**config.mk**
```make
export PLATFORM = ihp-sg13g2
export DESIGN_NAME = entry_capture
export DESIGN_NICKNAME = d
export VERILOG_FILES = /design/src/rtl/entry_capture.sv
export SDC_FILE = /design/constraint.sdc
export NUM_CORES = 1
export LEC_CHECK = 0
export BUFFER_PORTS_ARGS = -buffer_cell sg13g2_buf_2
export CORE_ASPECT_RATIO = 2
export CORE_UTILIZATION = 65
export CTS_BUF_LIST = sg13g2_buf_8
export DETAILED_ROUTE_END_ITERATION = 12
export PLACE_DENSITY = 0.95
export SKIP_CTS_REPAIR_TIMING = 1
export SLEW_MARGIN = 20
export SYNTH_ARGS = -nofsm -noshare
export SYNTH_HDL_FRONTEND = slang
export SYNTH_SLANG_ARGS = --single-unit
```
**constraint.sdc**
```tcl
create_clock -name clk -period 3.2 [get_ports clk]
set_clock_uncertainty 0.05 [all_clocks]
set_input_delay 0.8 -clock clk [delete_from_list [all_inputs] [get_ports clk]]
set_output_delay 0.8 -clock clk [all_outputs]
set_load 0.1 [all_outputs]
```
**src/rtl/entry_capture.sv**
```systemverilog
// entry_capture: collects the player's colour entries during the entry phase.
// Buttons are synchronised, debounced and encoded to a 2-bit colour. Each
// accepted press produces a one-cycle entry_valid with its sequence index.
// Completion (done) follows level+1 entries; a stalled player yields timeout.
//
// Handshake: entry_valid, done and timeout are single-cycle registered pulses
// with no back-pressure; the consumer must sample them in the cycle they are
// high. entry_num and entry_index are meaningful whenever entry_valid is high.
module entry_capture #(
    parameter int DEBOUNCE_CYCLES = 1_000_000,
    parameter int TIMEOUT_CYCLES  = 250_000_000
) (
    input  logic       clk,
    input  logic       reset,
    input  logic       on_off,
    input  logic [3:0] level,
    input  logic [3:0] sw,
    output logic [1:0] entry_num,
    output logic       entry_valid,
    output logic [3:0] entry_index,
    output logic [9:0] led,
    output logic       done,
    output logic       timeout,
    output logic       busy,
    output logic [2:0] state_dbg
);

    localparam int DB_W = $clog2(DEBOUNCE_CYCLES + 1);
    localparam int TM_W = $clog2(TIMEOUT_CYCLES);
    localparam logic [DB_W-1:0] DB_LAST = DB_W'(DEBOUNCE_CYCLES - 1);
    localparam logic [TM_W-1:0] TM_LAST = TM_W'(TIMEOUT_CYCLES - 1);

    typedef enum logic [2:0] {
        IDLE       = 3'd0,
        WAIT_PRESS = 3'd1,
        DB_PRESS   = 3'd2,
        WAIT_REL   = 3'd3,
        DB_REL     = 3'd4
    } state_t;

    state_t          state, state_n;
    logic [3:0]      sw_meta, sw_s;
    logic            on_off_q;
    logic [3:0]      pat, pat_n;
    logic [DB_W-1:0] db_cnt, db_cnt_n;
    logic [TM_W-1:0] timer, timer_n;
    logic            arm_rel, arm_rel_n;

    logic [1:0]      entry_num_n;
    logic            entry_valid_n;
    logic [3:0]      entry_index_n;
    logic [9:0]      led_n;
    logic            done_n;
    logic            timeout_n;
    logic            busy_n;
    logic            sw_valid;

    function automatic logic [1:0] encode(input logic [3:0] p);
        logic [1:0] c;
        case (p)
            4'b0010: c = 2'd1;
            4'b0100: c = 2'd2;
            4'b1000: c = 2'd3;
            default: c = 2'd0;
        endcase
        return c;
    endfunction

    // Exactly one button down counts as a press; none or several never does.
    assign sw_valid  = (sw_s != 4'd0) && ((sw_s & (sw_s - 4'd1)) == 4'd0);
    assign state_dbg = state;

    // Two-flop synchroniser for the buttons plus a delayed on_off for edge detection.
    always_ff @(posedge clk or posedge reset) begin
        if (reset) begin
            sw_meta  <= 4'd0;
            sw_s     <= 4'd0;
            on_off_q <= 1'b0;
        end else begin
            sw_meta  <= sw;
            sw_s     <= sw_meta;
            on_off_q <= on_off;
        end
    end

    // State, working registers and registered outputs.
    always_ff @(posedge clk or posedge reset) begin
        if (reset) begin
            state       <= IDLE;
            pat         <= 4'd0;
            db_cnt      <= '0;
            timer       <= '0;
            arm_rel     <= 1'b0;
            entry_num   <= 2'd0;
            entry_valid <= 1'b0;
            entry_index <= 4'd0;
            led         <= 10'd0;
            done        <= 1'b0;
            timeout     <= 1'b0;
            busy        <= 1'b0;
        end else begin
            state       <= state_n;
            pat         <= pat_n;
            db_cnt      <= db_cnt_n;
            timer       <= timer_n;
            arm_rel     <= arm_rel_n;
            entry_num   <= entry_num_n;
            entry_valid <= entry_valid_n;
            entry_index <= entry_index_n;
            led         <= led_n;
            done        <= done_n;
            timeout     <= timeout_n;
            busy        <= busy_n;
        end
    end

    // Next-state and next-output logic; outputs derive from the next state so they stay registered.
    always_comb begin
        state_n       = state;
        pat_n         = pat;
        db_cnt_n      = db_cnt;
        timer_n       = timer;
        arm_rel_n     = arm_rel;
        entry_num_n   = entry_num;
        entry_valid_n = 1'b0;
        entry_index_n = entry_index;
        done_n        = 1'b0;
        timeout_n     = 1'b0;

        if (!on_off) begin
            // Leaving the entry phase aborts silently from any state.
            state_n   = IDLE;
            arm_rel_n = 1'b0;
        end else begin
            case (state)
                IDLE: begin
                    // on_off is high here, so a low delayed copy marks a rising edge.
                    if (!on_off_q) begin
                        entry_index_n = 4'd0;
                        timer_n       = '0;
                        db_cnt_n      = '0;
                        if (sw_s != 4'd0) begin
                            // A button already down must be released before it can count.
                            state_n   = WAIT_REL;
                            pat_n     = sw_s;
                            arm_rel_n = 1'b1;
                        end else begin
                            state_n = WAIT_PRESS;
                        end
                    end
                end
                WAIT_PRESS: begin
                    if (sw_valid) begin
                        state_n  = DB_PRESS;
                        pat_n    = sw_s;
                        db_cnt_n = '0;
                    end else if (timer == TM_LAST) begin
                        timeout_n = 1'b1;
                        state_n   = IDLE;
                    end else begin
                        timer_n = timer + 1'b1;
                    end
                end
                DB_PRESS: begin
                    if (sw_s != pat) begin
                        // Bounce: keep the stall timer running from where it was.
                        state_n = WAIT_PRESS;
                    end else if (db_cnt == DB_LAST) begin
                        entry_valid_n = 1'b1;
                        entry_num_n   = encode(pat);
                        timer_n       = '0;
                        state_n       = WAIT_REL;
                    end else begin
                        db_cnt_n = db_cnt + 1'b1;
                    end
                end
                WAIT_REL: begin
                    if (sw_s == 4'd0) begin
                        state_n  = DB_REL;
                        db_cnt_n = '0;
                    end
                end
                DB_REL: begin
                    if (sw_s != 4'd0) begin
                        state_n = WAIT_REL;
                    end else if (db_cnt == DB_LAST) begin
                        if (arm_rel) begin
                            arm_rel_n = 1'b0;
                            timer_n   = '0;
                            state_n   = WAIT_PRESS;
                        end else if (entry_index == level) begin
                            done_n  = 1'b1;
                            state_n = IDLE;
                        end else begin
                            entry_index_n = entry_index + 4'd1;
                            timer_n       = '0;
                            state_n       = WAIT_PRESS;
                        end
                    end else begin
                        db_cnt_n = db_cnt + 1'b1;
                    end
                end
                default: begin
                    state_n = IDLE;
                end
            endcase
        end

        busy_n = (state_n != IDLE);
        led_n  = {busy_n, 5'd0,
                  ((state_n == WAIT_REL) || (state_n == DB_REL)) ? pat_n : 4'd0};
    end

endmodule

```
Word level (Yosys, flattened, before mapping). Cells that the tools add are included.

Flip-flop bits (word level): 80. Word-level logic and storage cells: 129. Output and inout port bits: 23. Input port bits: 11.

$add $sub $neg: 4. Reductions and logical operators: 15. Equal/unequal tests: 30. Muxes and demuxes: 63. Bitwise logic cells: 2.

Operator list (count): two-way mux 28 bit (9); two-way mux 20 bit (6); case mux 28 bit (4 select lines) (1); case mux 20 bit (5 select lines) (1); two-way mux 4 bit (10); adder 28 x 1 -> 28 bit, second input constant (1); == test 28 bit, second input constant (1); two-way mux 3 bit (9); inequality test 2 bit, second input constant (11); two-way mux 1 bit (21); adder 20 x 1 -> 20 bit, second input constant (1); == test 20 bit, second input constant (1); case mux 4 bit (2 select lines) (2); inequality test 3 bit, second input constant (5); case mux 3 bit (5 select lines) (1); AND reduction 7 bit (2); AND reduction 10 bit (1); == test 3 x 2 -> 1 bit, second input constant (3); zero test 4 bit (2); nonzero test 4 bit (2); == test 3 bit, second input constant (2); case mux 2 bit (3 select lines) (1); AND reduction 5 bit (1); nonzero test 5 bit (1); 19 further kinds (19).

Longest topological paths before layout. Gate-level depths: netlist (run 1).

Depth after elaboration: 10. Mapped depth: 13. Depth with buffers taken out: 7.

Worst setup path after synthesis (run 1). Ideal clock, no wire load.

Kind: input to register. Start: input port level[2]. End: register timer[11]. Buffers on the path: 2. Arrival time: 1.726 ns. Path slack: 1.298 ns. Library setup time: 0.126 ns. Stages on the path: 9. Data required time: 3.024 ns. Cells stage by stage: xor2_1 -> nor4_1 -> nand2b_1 -> o21ai_1 -> or4_1 -> buf_8 -> buf_8 -> nor2_1 -> o21ai_1.

Word-level cells in the longest chain between the ends: 3.

Ends and longest elaborated chain: start, declared (line 16) `input logic [3:0] level,`; == test 4 bit (line 191) `end else if (entry_index == level) begin`; inequality test 3 bit (no source line); AND reduction 10 bit (no source line); end signal, assigned (line 105) `timer <= timer_n;`; end, declared (line 46) `logic [TM_W-1:0] timer, timer_n;`.

No other way between the ends. A chain may end at the register's enable or synchronous reset.

Worst setup path in the final report (run 1).
Start: input port level[2]. End: register timer[9].

The elaborated chain is that of the path after synthesis.

==> impl_metrics.py, run 1 <==
metrics = {
    "yosys": {
        "seq_area_frac_synth_pct": 46.9,
        "yosysTopAreaCell": "dfrbpq_1",
        "synth_cell_types": 32,
        "netlist_area_mm2": 0.00825,
        "netlist.area_leader.share_pct": 46.9,
        "syn_avg_cell_area_um2": 15.4,
        "yosysWarnings": 1,
        "synth_area_leaders": "dfrbpq_1 (47%), o21ai_1 (9.3%), nor2_1 (4.5%)",
        "synth_seq_cells": 79,
        "synthCells": 537,
    },
    "setup_path": {
        "start_kind": "input pin",
        "crit_required_ps": 3260,
        "worst_path_most_repeated_cell": "a21o_1",
        "slowest_stage": "or4_1",
        "cp-end-kind": "flop",
        "worstPathCellList": "buf_2 > xor2_1 > nor4_1 > nand2b_1 > o21ai_1 > or4_1 > buf_1 > a21o_1 > a21o_1",
        "worstSetupPathType": "in2reg",
        "cp_data_arrival_time_ps": 2170,
        "crit_path_max_fanout": 8,
        "critPathMaxStageDelay_ps": 250,
    },
    "routing": {
        "avgViaCountPerCell": 7.38,
        "firstDrtPassIters": 5,
        "drt_iter0_markers": 450,
        "drc": 0,
        "vias": 4208,
        "routed_wl_um": 14900,
        "wire_per_inst_um": 26.2,
        "ant_nets": 0,
    },
    "die": {
        "die_h_um": 194,
        "rows": 41,
        "start_util_pct": 67.2,
        "n_tap_cell": 0,
        "die_area_mm2": 0.0223,
        "ios": 34,
        "core_mm2": 0.0123,
        "die_w_um": 115,
    },
    "hold_path": {
        "hold_path.class": "reg2reg",
    },
    "timing": {
        "drv_slew": 0,
        "setup_violations": 0,
        "hold_viol_final": 0,
        "drv_fanout": 1,
        "max_freq_mhz": 475,
        "post-route-min-period_ps": 2110,
        "rsz0062_at_grt": "no",
        "worstMarginPinSlew_ps": 436,
        "slew_headroom_pct": 82.6,
        "period_share_pct": 65.8,
        "finalSetupTns_ps": 0,
        "holdWs_ps": 142,
    },
    "global_route": {
        "grt_pass1_wl_um": 24400,
        "grt_pass1_vias": 3821,
        "grt_usage_pct": 9.86,
        "antenna_found_initial": 0,
        "grt-ovfl-total": 0,
        "grt_max_degree": 17,
    },
    "finish": {
        "fin_cells": 570,
        "antennaDiodeCount": 0,
        "num-nets-final": 582,
        "drive_gt1_share_pct": 9.30,
        "fin_area_mm2": 0.00863,
        "areaGrowthSynthToFinish_pct": 4.53,
    },
    "pwr": {
        "power_density_mw_per_mm2": 283,
        "p_leak_nw": 279,
        "ir_drop_mv": 1.56,
    },
    "cts": {
        "cts_buffer_depth": 2,
        "cts_buffers": 17,
        "cts.sinks": 79,
        "cts_tree": "built",
        "clk_pin_slew_ps": 30,
        "htree_levels": 4,
        "root_buffer": "buf_8",
        "clock_latency_ps": 230,
    },
    "placed_design": {
        "port_buffers": 28,
        "gp_congestion": 0.538,
        "hpwl_um": 11300,
        "placed_area_mm2": 0.00822,
        "placedCellCount": 552,
    },
    "status": {
        "failed_checks": "max-fanout violations",
        "status": "finished, violations left",
    },
    "flow_run": {
        "drv_cap": 0,
    },
}
-- layout make-up --
type                       count  area [um^2]
clock buffer                  17          401
clock inverter                 1         5.44
fill                         556         3650
inverter                      20          109
multi-input combinational    384         3690
sequential                    79         3870
tie                            5         36.3
timing repair buffer          64          515
-- cell usage after synthesis (all sizes together) --
cell type	number
o21ai	85
dfrbpq	79
buf	53
nor2	51
nand2	35
a21oi	31
nand3	26
inv	20
and2	19
nand4	19
nand2b	14
a22oi	13
nor4	11
nor3	10
nand3b	9
xor2	9
a21o	8
and3	8
nor2b	8
or2	7
and4	6
or3	5
or4	4
a221oi	2
mux2	2
xnor2	2
tielo	1
-- path summary, 6_finish.rpt --
check | startpoint | end | slack (ps) | depth (start not counted)
hold / removal | sw_meta[3]$_DFF_PP0_ | sw_s[3]$_DFF_PP0_ | 140 | 0
hold reg to reg | sw_meta[3]$_DFF_PP0_ | sw_s[3]$_DFF_PP0_ | 140 | 0
setup / recovery | level[2] | timer[9]$_DFFE_PP0P_ | 1090 | 9
min in group asynchronous | reset | timer[21]$_DFFE_PP0P_ | 930 | 3
setup reg to reg | timer[15]$_DFFE_PP0P_ | timer[9]$_DFFE_PP0P_ | 1120 | 8
max in group asynchronous | reset | timer[11]$_DFFE_PP0P_ | 1600 | 5
-- flip-flops by register name (all words and copies together), names as in the netlist, 2 cells and up --
name         cells
db_cnt          20
entry_index      4
entry_num        2
led              4
pat              4
state_dbg        3
sw_meta          4
sw_s             4
timer           28
-- through the flow --
step | power (W) | util, % | setup WS, ps
after floorplan | 0.00175 | - | 771
after global placement | 0.00179 | 67.0 | 972
after detailed placement | 0.00181 | 67.0 | 902
after CTS | 0.00244 | 70.3 | 1140
after global routing | 0.00252 | 70.3 | 994
final | 0.00244 | 70.3 | 1090
-- per-layer routing --
metal	vias up	routed length, um	GRT usage, %	share of wire [%]
Metal5	-	15	0	0.10
Metal4	4	1730	1.32	12
Metal3	303	4860	11.0	33
Metal2	1910	8310	29.1	56
Metal1	1991	-	-	-
-- power breakdown --
group,switching [W],total (W),internal (W)
clock,0.000246,0.000633,0.000387
sequential,0.0000456,0.00147,0.00143
combinational,0.000237,0.000331,0.0000936
-- critical path, delay by kind of cell --
family          cells  cell delay (ps)
compound gates      3              390
xor+xnor            1               90
buf+inv             2              280
simple gates        3              610
-- layout by cell type, fill, tap and decap left out, types with 17 or more instances in the layout --
master    count
buf_8        17
nor2_1       51
buf_2        28
a21oi_1      31
nand4_1      19
dfrbpq_1     79
nand3_1      26
and2_1       19
nand2_1      35
buf_1        36
o21ai_1      85
inv_1        21
-- cell families (layout without fill, tap and decap cells) --
group / after synthesis / count (layout) / share of synthesized area, %
buf+inv: 73 / 102 / 8.31
other cells: 1 / 5 / 0.0879
xor+xnor: 11 / 11 / 1.93
compound gates: 139 / 139 / 16.0
flops: 79 / 79 / 46.9
simple gates: 232 / 232 / 26.3
mux: 2 / 2 / 0.440
Note: power is estimated with default switching activity, not from simulation.
==> run 2, diff against run 1 <==
CORE_UTILIZATION = 56   (was 65)
PLACE_DENSITY = 0.9   (was 0.95)
clock period = 1.77 ns   (was 3.2 ns; I/O delays follow)
==> impl_metrics.py, run 2 (same netlist as run 1, synthesis figures left out) <==
metrics = {
    "setup_path": {
        "crit_required_ps": 1830,
        "cp-end-kind": "flop",
        "start_kind": "flop",
        "r2r_start": "timer[15]$_DFFE_PP0P_",
        "worstSetupPathType": "reg2reg",
        "reg2reg_slack_ps": 20,
        "cp_data_arrival_time_ps": 1810,
        "rr_endpoint": "timer[9]$_DFFE_PP0P_",
        "worstSetupStartpoint": "timer[15]$_DFFE_PP0P_",
        "ff2ff_path_depth": 9,
        "crit_path_max_fanout": 4,
    },
    "cts": {
        "root_buffer": "buf_8",
        "htree_levels": 4,
        "clk_pin_slew_ps": 30,
        "clock_latency_ps": 230,
        "cts.sinks": 79,
        "cts_tree": "built",
        "cts_buffer_depth": 2,
        "cts_buffers": 17,
    },
    "global_route": {
        "grt-ovfl-total": 0,
        "antenna_found_initial": 0,
        "grt_usage_pct": 8.82,
        "grt_max_degree": 17,
        "grt_pass1_vias": 3817,
        "grt_pass1_wl_um": 24700,
    },
    "hold_path": {
        "hold_depth": 0,
        "hold_path.class": "reg2reg",
        "hold_end": "sw_s[2]$_DFF_PP0_",
        "hold_start": "sw_meta[2]$_DFF_PP0_",
    },
    "die": {
        "n_tap_cell": 0,
        "start_util_pct": 56.8,
        "ios": 34,
        "die_h_um": 207,
        "die_w_um": 121,
        "die_area_mm2": 0.0250,
        "core_mm2": 0.0145,
        "rows": 45,
    },
    "finish": {
        "num-nets-final": 636,
        "antennaDiodeCount": 0,
        "fin_cells": 624,
        "fillers": 724,
        "regMostFlops": "timer",
        "final_cell_mix": "o21ai_1 (85), buf_1 (79), dfrbpq_1 (72), nor2_1 (50), buf_2 (36)",
        "areaGrowthSynthToFinish_pct": 10.4,
        "drive_gt1_share_pct": 12.7,
        "layout.cells.most_common": "o21ai_1",
        "largest_register_ff_count": 28,
        "reg_top3": "timer: 28 flops, db_cnt: 20 flops",
    },
    "pwr": {
        "fin_total_pwr_w": 0.00447,
        "sequentialPowerShare_pct": 59.5,
        "p_switching_w": 0.000975,
        "combinationalPowerShare_pct": 14.8,
        "switching_share_pct": 21.8,
        "p_leak_nw": 390,
        "cell_internal_pwr_w": 0.00349,
        "clkPwrFrac_pct": 25.7,
        "ir_drop_mv": 5.08,
        "power_density_mw_per_mm2": 490,
    },
    "routing": {
        "vias": 4357,
        "routed_wl_um": 15900,
        "drt_iter0_markers": 400,
        "ant_nets": 0,
        "avgViaCountPerCell": 6.98,
        "wire_per_inst_um": 25.5,
        "drc": 0,
        "firstDrtPassIters": 5,
    },
    "status": {
        "failed_checks": "max-fanout violations",
        "status": "finished, violations left",
    },
    "placed_design": {
        "placedCellCount": 583,
        "gp_congestion": 0.496,
        "hpwl_um": 12000,
        "port_buffers": 28,
    },
    "timing": {
        "rsz0062_at_grt": "yes",
        "holdWs_ps": 142,
        "max_freq_mhz": 572,
        "drv_slew": 0,
        "drv_fanout": 1,
        "post-route-min-period_ps": 1750,
        "hold_viol_final": 0,
        "period_share_pct": 98.7,
        "setup_violations": 0,
        "slew_headroom_pct": 88.4,
        "finalSetupTns_ps": 0,
        "worstMarginPinSlew_ps": 291,
    },
    "flow_run": {
        "drv_cap": 0,
    },
}
-- run 2: changes by cell type in the layout (fill, tap and decap cells not counted), moves of 2 or more --
| cell | before | now |
|---|---|---|
| dfrbpq_1 | 79 | 72 |
| dfrbpq_2 | 0 | 7 |
| buf_2 | 28 | 36 |
| buf_4 | 0 | 2 |
| buf_1 | 36 | 79 |
-- run 2: worst max-delay path: stages, from the launching register on --
cell,delay (ps)
dfrbpq_2,200
nand4_1,120
buf_2,120
or4_1,200
or4_1,250
a221oi_1,200
or4_1,210
buf_1,110
a21o_1,90
a21o_1,100
-- run 2: worst max path at each step --
stage                             to  cells past startpoint  slack (ps)
2_1_floorplan  timer[11]$_DFFE_PP0P_                     10          30
3_3_place_gp   timer[11]$_DFFE_PP0P_                     10          40
3_5_place_dp   timer[10]$_DFFE_PP0P_                      8         -40
4_1_cts        timer[10]$_DFFE_PP0P_                      8         -50
5_1_grt         timer[5]$_DFFE_PP0P_                      9         -40
6_report        timer[9]$_DFFE_PP0P_                      9          20
-- run 2: routing by layer --
layer / part of all wire (%) / global-route usage (%) / wire length, um / vias up
Metal5: 0.30 / 0 / 48 / -
Metal4: 10 / 0.849 / 1670 / 8
Metal3: 30 / 9.42 / 4740 / 275
Metal2: 60 / 26.9 / 9480 / 1969
Metal1: - / - / - / 2105
-- run 2: layout make-up --
class | count | area [um^2] | area share, %
inverters | 20 | 111 | 1.21
repair buffers | 118 | 953 | 10.4
tie cells | 5 | 36.3 | 0.398
clock buffers | 17 | 401 | 4.40
flip-flops and latches | 79 | 3880 | 42.6
multi-input cells | 384 | 3730 | 40.9
clock inverters | 1 | 5.44 | 0.0597
-- run 2: per-stage QoR --
step	setup slack, ps	cell area [um^2]	utilization, %
3_3_place_gp	35.5	8480	58.3
3_5_place_dp	-39.8	8480	58.3
6_report	23.0	9120	62.7
5_1_grt	-43.0	9120	62.7
4_1_cts	-54.1	8880	61.1
2_1_floorplan	34.7	8280	-
-- run 2: power groups by stage --
| stage | Sequential (W) | Clock, W | Combinational, W |
|---|---|---|---|
| 2_1_floorplan | 0.00272 | 0 | 0.000446 |
| 4_1_cts | 0.00266 | 0.00116 | 0.000618 |
| 3_3_place_gp | 0.00267 | 0 | 0.000585 |
| 6_report | 0.00266 | 0.00115 | 0.000661 |
| 5_1_grt | 0.00267 | 0.00122 | 0.000718 |
| 3_5_place_dp | 0.00268 | 0 | 0.000615 |
==> run 3, diff against run 2 <==
CORE_UTILIZATION = 62   (was 56)
PLACE_DENSITY = 0.94   (was 0.9)
clock period = 2 ns   (was 1.77 ns; I/O delays follow)
==> impl_metrics.py, run 3 (same netlist as run 1, synthesis figures left out) <==
metrics = {
    "finish": {
        "areaGrowthSynthToFinish_pct": 5.85,
        "fillers": 616,
        "antennaDiodeCount": 0,
        "seq_area_mm2": 0.00387,
        "fin_cells": 584,
        "final_cell_mix": "o21ai_1 (85), dfrbpq_1 (79), nor2_1 (51), buf_1 (47), nand2_1 (35)",
        "num-nets-final": 596,
        "reg_top3": "timer: 28 flops, db_cnt: 20 flops",
        "multiInputGateArea_mm2": 0.00369,
        "largest_register_ff_count": 28,
        "regMostFlops": "timer",
        "final_core_util_pct": 67.8,
        "drive_gt1_share_pct": 9.76,
        "layout.cells.most_common": "o21ai_1",
    },
    "pwr": {
        "fin_total_pwr_w": 0.00390,
        "ir_drop_mv": 5.21,
        "power_density_mw_per_mm2": 447,
        "p_leak_nw": 307,
    },
    "routing": {
        "vias": 4170,
        "wire_per_inst_um": 25.8,
        "wl_metal4_um": 1710,
        "drc": 0,
        "wl_metal2_um": 8850,
        "drt_iter0_markers": 425,
        "routed_wl_um": 15100,
        "firstDrtPassIters": 4,
        "routed-wl-metal3_um": 4510,
        "ant_nets": 0,
        "avgViaCountPerCell": 7.14,
    },
    "setup_path": {
        "crit_path_max_fanout": 8,
        "crit_required_ps": 2050,
        "worstSetupPathType": "reg2reg",
        "start_kind": "flop",
        "reg2reg_slack_ps": 180,
        "cp_data_arrival_time_ps": 1870,
        "cp-end-kind": "flop",
    },
    "global_route": {
        "grt_max_degree": 17,
        "grt-ovfl-total": 0,
        "grt_pass1_wl_um": 24400,
        "grt_pass1_vias": 3735,
        "grt_usage_pct": 9.47,
        "antenna_found_initial": 0,
    },
    "status": {
        "failed_checks": "max-fanout violations",
        "status": "finished, violations left",
    },
    "placed_design": {
        "port_buffers": 28,
        "hpwl_um": 11800,
        "placedCellCount": 566,
        "gp_congestion": 0.494,
        "dp_slack_ps": 83.2,
    },
    "cts": {
        "root_buffer": "buf_8",
        "clock_latency_ps": 230,
        "cts_buffers": 17,
        "cts_tree": "built",
        "cts_buffer_depth": 2,
        "htree_levels": 4,
        "cts.sinks": 79,
        "clk_pin_slew_ps": 30,
    },
    "die": {
        "start_util_pct": 64.1,
        "n_tap_cell": 0,
        "die_h_um": 198,
        "rows": 42,
        "ios": 34,
        "core_mm2": 0.0129,
        "die_w_um": 117,
        "die_area_mm2": 0.0231,
    },
    "timing": {
        "finalSetupTns_ps": 0,
        "worstMarginPinSlew_ps": 418,
        "drv_fanout": 1,
        "period_share_pct": 91.1,
        "max_freq_mhz": 549,
        "setup_slack_ps": 178,
        "drv_slew": 0,
        "post-route-min-period_ps": 1820,
        "setup_violations": 0,
        "slew_headroom_pct": 83.3,
        "rsz0062_at_grt": "no",
        "hold_viol_final": 0,
    },
    "hold_path": {
        "hold_path.class": "reg2reg",
    },
    "flow_run": {
        "drv_cap": 0,
    },
}
## run 3: cell types whose count changed in the layout (fill, tap and decap cells not counted), sizes merged
cell and change:
buf -40
## run 3: final timing paths
path | from | to | cells after the start
max | db_cnt[0]$_DFFE_PP0P_ | db_cnt[11]$_DFFE_PP0P_ | 9
min in group asynchronous | reset | sw_s[2]$_DFF_PP0_ | 3
min reg2reg | sw_meta[2]$_DFF_PP0_ | sw_s[2]$_DFF_PP0_ | 0
max in group asynchronous | reset | db_cnt[18]$_DFFE_PP0P_ | 4
min | sw_meta[2]$_DFF_PP0_ | sw_s[2]$_DFF_PP0_ | 0
max reg2reg | db_cnt[0]$_DFFE_PP0P_ | db_cnt[11]$_DFFE_PP0P_ | 9
## run 3: final cells by class
type / instances / area share (%)
clock buffer: 17 / 4.59
clock inverter: 1 / 0.0623
sequential: 79 / 44.3
inverter: 20 / 1.27
timing repair buffer: 78 / 7.12
multi-input combinational: 384 / 42.2
tie: 5 / 0.415
## run 3: critical path, stage by stage, from the launching register on
cell      delay (ps)
dfrbpq_1         260
and4_1           180
and3_2           190
and4_1           260
nor3_1            80
o21ai_1          130
buf_1            180
buf_1            200
o21ai_1          120
o21ai_1           50
## run 3: routing by layer
metal | vias to the layer above | part of all wire, % | track usage (%)
Metal1 | 2026 | - | -
Metal2 | 1878 | 59 | 30.7
Metal3 | 262 | 30 | 9.50
Metal4 | 4 | 11 | 0.850
Metal5 | - | 0.027 | 0
## run 3: stage by stage
| step | area (um^2) | hold slack, ps |
|---|---|---|
| floorplan | 8280 | 134 |
| global placement | 8330 | 134 |
| detailed placement | 8330 | 134 |
| CTS | 8740 | 143 |
| global route | 8740 | 146 |
| finish | 8740 | 140 |
## run 3: where the power goes
group	switching, W	internal, W	total [W]
Clock	0.000396	0.000619	0.00102
Combinational	0.000371	0.000157	0.000528
Sequential	0.0000749	0.00229	0.00236
Total	0.000842	0.00306	0.00390
